$ cat src/rtl/muldiv_unit.sv
// rtl/muldiv_unit.sv - iterative RV64M multiply/divide unit with valid/ready handshake.
// Define MULDIV_FAST_MUL_EN to compute multiplies with a single-cycle combinational multiplier.
module muldiv_unit #(
    parameter int XLEN = 64
) (
    input  logic            clk,
    input  logic            rst,
    input  logic            in_valid,
    output logic            in_ready,
    input  logic [2:0]      op,
    input  logic            op_w,
    input  logic [XLEN-1:0] op1,
    input  logic [XLEN-1:0] op2,
    input  logic            flush,
    output logic            out_valid,
    input  logic            out_ready,
    output logic [XLEN-1:0] result,
    output logic            busy
);
    localparam int CW = $clog2(XLEN) + 1;
    localparam logic [XLEN-1:0] MOST_NEG = {1'b1, {(XLEN-1){1'b0}}};

    typedef enum logic [1:0] {IDLE, CALC, FIX, DONE} state_t;

    state_t            state;
    logic [CW-1:0]     counter;
    logic [2:0]        op_q;
    logic              w_q;
    logic              neg_q;
    // Multiply: acc = product, mcand shifts left, mplier shifts right.
    // Divide: acc = remainder, mcand = divisor, mplier = dividend shifting into quotient.
    logic [2*XLEN-1:0] acc;
    logic [2*XLEN-1:0] mcand;
    logic [XLEN-1:0]   mplier;

    function automatic logic [XLEN-1:0] sext32(input logic [31:0] v);
        logic [XLEN-1:0] r;
        r       = {XLEN{v[31]}};
        r[31:0] = v;
        return r;
    endfunction

    function automatic logic [XLEN-1:0] zext32(input logic [31:0] v);
        logic [XLEN-1:0] r;
        r       = '0;
        r[31:0] = v;
        return r;
    endfunction

    logic            is_mulh, w_in, sgn1, sgn2, s1, s2, neg_in;
    logic            div_zero, div_ovf, special;
    logic [XLEN-1:0] x1, x2, m1, m2, spec_val;

    always_comb begin
        is_mulh  = !op[2] && (op[1:0] != 2'b00);
        w_in     = (XLEN == 64) && op_w && !is_mulh;
        sgn1     = (op == 3'b001) || (op == 3'b010) || (op == 3'b100) || (op == 3'b110);
        sgn2     = (op == 3'b001) || (op == 3'b100) || (op == 3'b110);
        x1       = w_in ? zext32(op1[31:0]) : op1;
        x2       = w_in ? zext32(op2[31:0]) : op2;
        s1       = sgn1 && (w_in ? op1[31] : op1[XLEN-1]);
        s2       = sgn2 && (w_in ? op2[31] : op2[XLEN-1]);
        m1       = s1 ? -x1 : x1;
        m2       = s2 ? -x2 : x2;
        if (w_in) begin
            m1 = zext32(m1[31:0]);
            m2 = zext32(m2[31:0]);
        end
        case (op)
            3'b001, 3'b100: neg_in = s1 ^ s2;
            3'b010, 3'b110: neg_in = s1;
            default:        neg_in = 1'b0;
        endcase
        div_zero = w_in ? (op2[31:0] == 32'd0) : (op2 == '0);
        div_ovf  = !op[0] && (w_in ? (op1[31:0] == 32'h8000_0000 && op2[31:0] == 32'hFFFF_FFFF)
                                   : (op1 == MOST_NEG && op2 == '1));
        special  = op[2] && (div_zero || div_ovf);
        if (div_zero)
            spec_val = op[1] ? (w_in ? sext32(op1[31:0]) : op1) : '1;
        else
            spec_val = op[1] ? '0 : (w_in ? sext32(32'h8000_0000) : MOST_NEG);
    end

    logic [XLEN:0]     rem_sh;
    logic              rem_ge;
    logic [XLEN-1:0]   rem_nxt;
    logic [2*XLEN-1:0] prod_fix;
    logic [XLEN-1:0]   q_fix, r_fix, fix_val;

    always_comb begin
        rem_sh   = {acc[XLEN-1:0], mplier[XLEN-1]};
        rem_ge   = rem_sh >= {1'b0, mcand[XLEN-1:0]};
        rem_nxt  = rem_ge ? XLEN'(rem_sh - {1'b0, mcand[XLEN-1:0]}) : rem_sh[XLEN-1:0];
        prod_fix = neg_q ? -acc : acc;
        q_fix    = neg_q ? -mplier : mplier;
        r_fix    = neg_q ? -acc[XLEN-1:0] : acc[XLEN-1:0];
        case (op_q)
            3'b000:                 fix_val = prod_fix[XLEN-1:0];
            3'b001, 3'b010, 3'b011: fix_val = prod_fix[2*XLEN-1:XLEN];
            3'b100, 3'b101:         fix_val = q_fix;
            default:                fix_val = r_fix;
        endcase
        if (w_q)
            fix_val = sext32(fix_val[31:0]);
    end

    always_ff @(posedge clk or posedge rst) begin
        if (rst) begin
            state     <= IDLE;
            in_ready  <= 1'b1;
            out_valid <= 1'b0;
            busy      <= 1'b0;
            result    <= '0;
            counter   <= '0;
            op_q      <= '0;
            w_q       <= 1'b0;
            neg_q     <= 1'b0;
            acc       <= '0;
            mcand     <= '0;
            mplier    <= '0;
        end else if (flush) begin
            state     <= IDLE;
            in_ready  <= 1'b1;
            out_valid <= 1'b0;
            busy      <= 1'b0;
            counter   <= '0;
        end else begin
            case (state)
                IDLE: if (in_valid) begin
                    op_q     <= op;
                    w_q      <= w_in;
                    neg_q    <= neg_in;
                    in_ready <= 1'b0;
                    busy     <= 1'b1;
                    acc      <= '0;
                    if (special) begin
                        state  <= DONE;
                        result <= spec_val;
                    end else begin
                        state   <= CALC;
                        counter <= w_in ? CW'(32) : CW'(XLEN);
                        if (op[2]) begin
                            mcand  <= {{XLEN{1'b0}}, m2};
                            mplier <= w_in ? (m1 << (XLEN - 32)) : m1;
                        end else begin
                            mcand  <= {{XLEN{1'b0}}, m1};
                            mplier <= m2;
                        end
                    end
                end
                CALC: begin
                    if (counter == '0) begin
                        state <= FIX;
                    end else begin
`ifdef MULDIV_FAST_MUL_EN
                        if (!op_q[2]) begin
                            acc     <= mcand * {{XLEN{1'b0}}, mplier};
                            counter <= '0;
                        end else begin
                            counter <= counter - CW'(1);
                            acc     <= {{XLEN{1'b0}}, rem_nxt};
                            mplier  <= {mplier[XLEN-2:0], rem_ge};
                        end
`else
                        counter <= counter - CW'(1);
                        if (!op_q[2]) begin
                            if (mplier[0])
                                acc <= acc + mcand;
                            mcand  <= mcand << 1;
                            mplier <= mplier >> 1;
                        end else begin
                            acc    <= {{XLEN{1'b0}}, rem_nxt};
                            mplier <= {mplier[XLEN-2:0], rem_ge};
                        end
`endif
                    end
                end
                FIX: begin
                    result    <= fix_val;
                    out_valid <= 1'b1;
                    state     <= DONE;
                end
                DONE: begin
                    // Special-case accepts arrive here with out_valid still low.
                    if (!out_valid) begin
                        out_valid <= 1'b1;
                    end else if (out_ready) begin
                        state     <= IDLE;
                        out_valid <= 1'b0;
                        busy      <= 1'b0;
                        in_ready  <= 1'b1;
                    end
                end
                default: state <= IDLE;
            endcase
        end
    end
endmodule

$ cat config.mk
export PLATFORM = asap7
export DESIGN_NAME = muldiv_unit
export DESIGN_NICKNAME = d
export VERILOG_FILES = /design/src/rtl/muldiv_unit.sv
export SDC_FILE = /design/constraint.sdc
export NUM_CORES = 2
export LEC_CHECK = 0
export BUFFER_PORTS_ARGS = -buffer_cell BUFx2_ASAP7_75t_R
export CAP_MARGIN = 5
export CELL_PAD_IN_SITES_DETAIL_PLACEMENT = 1
export CELL_PAD_IN_SITES_GLOBAL_PLACEMENT = 1
export CORE_ASPECT_RATIO = 0.8
export CORE_UTILIZATION = 46
export CORNER = TC
export CTS_CLUSTER_DIAMETER = 10
export CTS_CLUSTER_SIZE = 8
export DETAILED_ROUTE_END_ITERATION = 7
export GPL_TIMING_DRIVEN = 1
export PLACE_DENSITY_LB_ADDON = 0.05
export RECOVER_POWER = 25
export SLEW_MARGIN = 10
export SYNTH_ARGS = -nofsm -noshare
export SYNTH_HDL_FRONTEND = slang
export SYNTH_SLANG_ARGS = --single-unit
$ cat constraint.sdc
# times in ps, capacitances in fF
create_clock -name clk -period 1555 [get_ports clk]
set_clock_uncertainty 15 [all_clocks]
set_input_delay 155.5 -clock clk [delete_from_list [all_inputs] [get_ports clk]]
set_output_delay 155.5 -clock clk [all_outputs]
set_load 3 [all_outputs]
==> run summary <==
- **status** finished, violations left
- **violated checks** slew limit
- **Max Clk Rate** 1140 MHz
- **pin count of the biggest net entering global routing** 115
- **# hold bufs at CTS** 0
- **part of the total power dissipated in the clock network** 13.6%
- **accumulated negative setup slack** 0 ps
- **quantity of gates resized following cts** 0
- **number of buffers inserted by post-CTS setup repair** 0
- **sequential share of the synthesized area** 19.9%
- **headroom to the max-slew limit** -49.5%
- **post-route M2 wirelength** 11.8 mm
- **worst slack on hold paths** 42.2 ps
- **CTS Buf Count** 59
- **Worst Reg-to-Reg Cells** 11
- **Area contributors post-synth** DFFASRHQNx1_ASAP7_75t_R, XNOR2x2_ASAP7_75t_R, AO21x1_ASAP7_75t_R
- **H-Tree Level Count** 2
- **worst-skew pair later-pin latency** 103 ps
- **path type of the worst setup path** in -> reg
- **cell depth of the worst hold path** 1
- **critical path capture point type** register
- **switching portion of total power** 46.6%
- **Avg WL per Cell** 4.36 um
- **number of maximum-capacitance violations** 0
- **Setup crit start kind** input port
- **fin. max-slew vios** 81
- **Worst Path Arrival** 927 ps
- **type of the tightest min-delay check** reg -> reg
- **vias in the first global route** 55,300
- **Primary FF master, synth** DFFASRHQNx1_ASAP7_75t_R
- **wire length on M4** 4.96 mm
- **number of setup violations in the final report** 0
- **#FFs+latches synth** 401
- **standard cell area after detailed placement** 771 um^2
- **gp weighted congestion** 0.660
- **Reg clk slew, reported paths** 11 ps
- **area growth from synthesis to layout** 4.83%
- **first-pass GRT wire length** 40.0 mm
- **proportion of register bits with asynchronous set or reset after synthesis** 100%
- **overall global routing resource usage** 18.5%
- **overall via count from detail_route** 68,400
- **vias per cell** 10.0
- **VDD IR-drop max** 0.00180 V
- **count of unresolved DRC violations after routing** 0
- **final count of hold timing violations** 0
- **dpl cells** 6,731
- **transition time at the pin with the least slew margin** 478 ps
- **die span in x** 47.6 um
- **Netlist Area Pre-Place** 764 um^2
- **height of the die** 38.4 um
- **buffer levels on the longest clock path** 3
- **DR WL M3** 12.3 mm
- **detailed-placement wirelength estimate** 23.7 mm
- **post-synthesis cell count** 6,285
- **fraction of final layout cells sized beyond drive strength 1** 40.8%
- **switching power summed over all nets** 1.87 mW
- **CTS Sinks** 401
- **cell types with the highest counts after synthesis** AO21x1_ASAP7_75t_R, AND2x2_ASAP7_75t_R, BUFx2_ASAP7_75t_R, XNOR2x2_ASAP7_75t_R, DFFASRHQNx1_ASAP7_75t_R
- **critical path data required time** 1607 ps
- **cell internal power dissipation** 2.14 mW
- **drt pass-1 iters** 6
- **number of non-filler instances in the completed layout** 6,808
- **CTS tree** built
- **portion of total power attributed to combinational logic** 69.1%
- **Yosys top cell area share** 19.9%
- **antenna cells** 0
- **Clk Tree Root Cell** BUFx16f_ASAP7_75t_R
- **post-route ant nets** 0
- **total detailed-routing wirelength** 29.7 mm
- **Placeable Area** 1650 um^2
- **most common cell in the netlist** AO21x1_ASAP7_75t_R
- **shortest period the worst path allows** 875 ps
- **LEAKAGE** 685 nW
- **overall overflow remaining after global route** 0
- **share of the cycle needed by the critical path after routing** 56.3%
- **crit-path max FO** 61
- **number of warnings printed during yosys synthesis** 1
- **setup slack of the most critical reg-to-reg path** 775 ps
- **Net count, final** 6,600
- **setup repair after global routing missed its margin** false
- **Seq pwr share** 17.3%
- **number of input and output port buffers inserted** 203
- **die footprint** 1830 um^2
- **synthesized area per cell** 0.122 um^2
- **cell type contributing the most total cell area after synthesis** DFFASRHQNx1_ASAP7_75t_R
- **Core Rows** 134
- **pwr dens** 5000 nW/um^2
- **initial cell density of the core** 46.4%
- **post-layout instance area** 801 um^2
- **number of distinct library cell variants in the gate-level netlist after synthesis** 49
- **count of pins on the block boundary** 204
- **Starting DRT DRC Count** 2,060
power by group through the flow:
stage	Clock [mW]	Sequential (mW)	Combinational [mW]
floorplan	0	0.467	2.46
global placement	0	0.679	2.69
detailed placement	0	0.681	2.69
CTS	0.546	0.676	2.71
global route	0.560	0.694	2.83
finish	0.546	0.691	2.77
metrics by stage:
step | setup slack (ps) | utilization, % | total power [mW]
after floorplan | 622 | - | 2.92
after global placement | 649 | 46.8 | 3.36
after detailed placement | 642 | 46.8 | 3.37
after CTS | 763 | 48.5 | 3.93
after global routing | 694 | 48.6 | 4.09
final | 680 | 48.6 | 4.00
layout by cell type (no fill, tap or decap), types with 236 or more instances in the layout:
cell and instances:
AND2x2_ASAP7_75t_R 595, AND3x1_ASAP7_75t_R 265, DFFASRHQNx1_ASAP7_75t_R 401, AO21x1_ASAP7_75t_R 732
XNOR2x2_ASAP7_75t_R 459, XOR2x2_ASAP7_75t_R 269, INVx1_ASAP7_75t_R 368, TIEHIx1_ASAP7_75t_R 401
OR2x2_ASAP7_75t_R 236, NAND2x1_ASAP7_75t_R 301, OA21x2_ASAP7_75t_R 287
flip-flops by register name, indices dropped and copies added, names as in the netlist:
register	cells
acc	128
busy	1
counter	7
in_ready	1
mcand	128
mplier	64
neg_q	1
op_q	3
out_valid	1
result	64
state	2
w_q	1
kinds of logic after synthesis:
family                   synth area share [%]
adder cells (fa/ha/maj)                  2.61
other                                 0.00573
AO/OA/AOI/OAI                            30.4
flip-flops                               19.9
buffers and inverters                    7.27
AND/OR/NAND/NOR                          24.4
XOR/XNOR                                 15.4
layer usage:
| layer | track usage, % | part of all wire (%) |
|---|---|---|
| M3 | 31.6 | 41 |
| M5 | 2.74 | 2.2 |
| M7 | 0 | 0 |
| M6 | 0.137 | 0.091 |
| M4 | 8.27 | 17 |
| M2 | 48.9 | 40 |
final timing paths:
kind	endpoint	start
min in group asynchronous	acc[12]$_DFFE_PP0P_	rst
hold reg to reg	in_ready$_DFFE_PP1P_	in_ready$_DFFE_PP1P_
setup reg to reg	mcand[125]$_DFFE_PP0P_	state[0]$_DFFE_PP0P_
hold / removal	in_ready$_DFFE_PP1P_	in_ready$_DFFE_PP1P_
setup / recovery	mcand[125]$_DFFE_PP0P_	op2[14]
max in group asynchronous	mcand[107]$_DFFE_PP0P_	rst
worst max-delay path: stages:
cell and delay [ps]:
BUFx2_ASAP7_75t_R 22, OR5x1_ASAP7_75t_R 60, OR5x1_ASAP7_75t_R 55, OR3x1_ASAP7_75t_R 48, AOI21x1_ASAP7_75t_R 88, OAI21x1_ASAP7_75t_R 40
AO21x2_ASAP7_75t_R 49, BUFx3_ASAP7_75t_R 52, AND2x2_ASAP7_75t_R 102, BUFx10_ASAP7_75t_R 61, BUFx24_ASAP7_75t_R 42, OAI22x1_ASAP7_75t_R 35
final cells by class:
class,instances,area (um^2)
Clock buffer,67,26.6
Clock inverter,5,1.24
Fill cell,11200,846
Inverter,370,16.2
Multi-Input combinational cell,4977,556
Sequential cell,401,152
Tap cell,336,9.80
Tie cell,401,17.5
Timing Repair Buffer,251,20.9
Power figures use the tool's default switching activity.
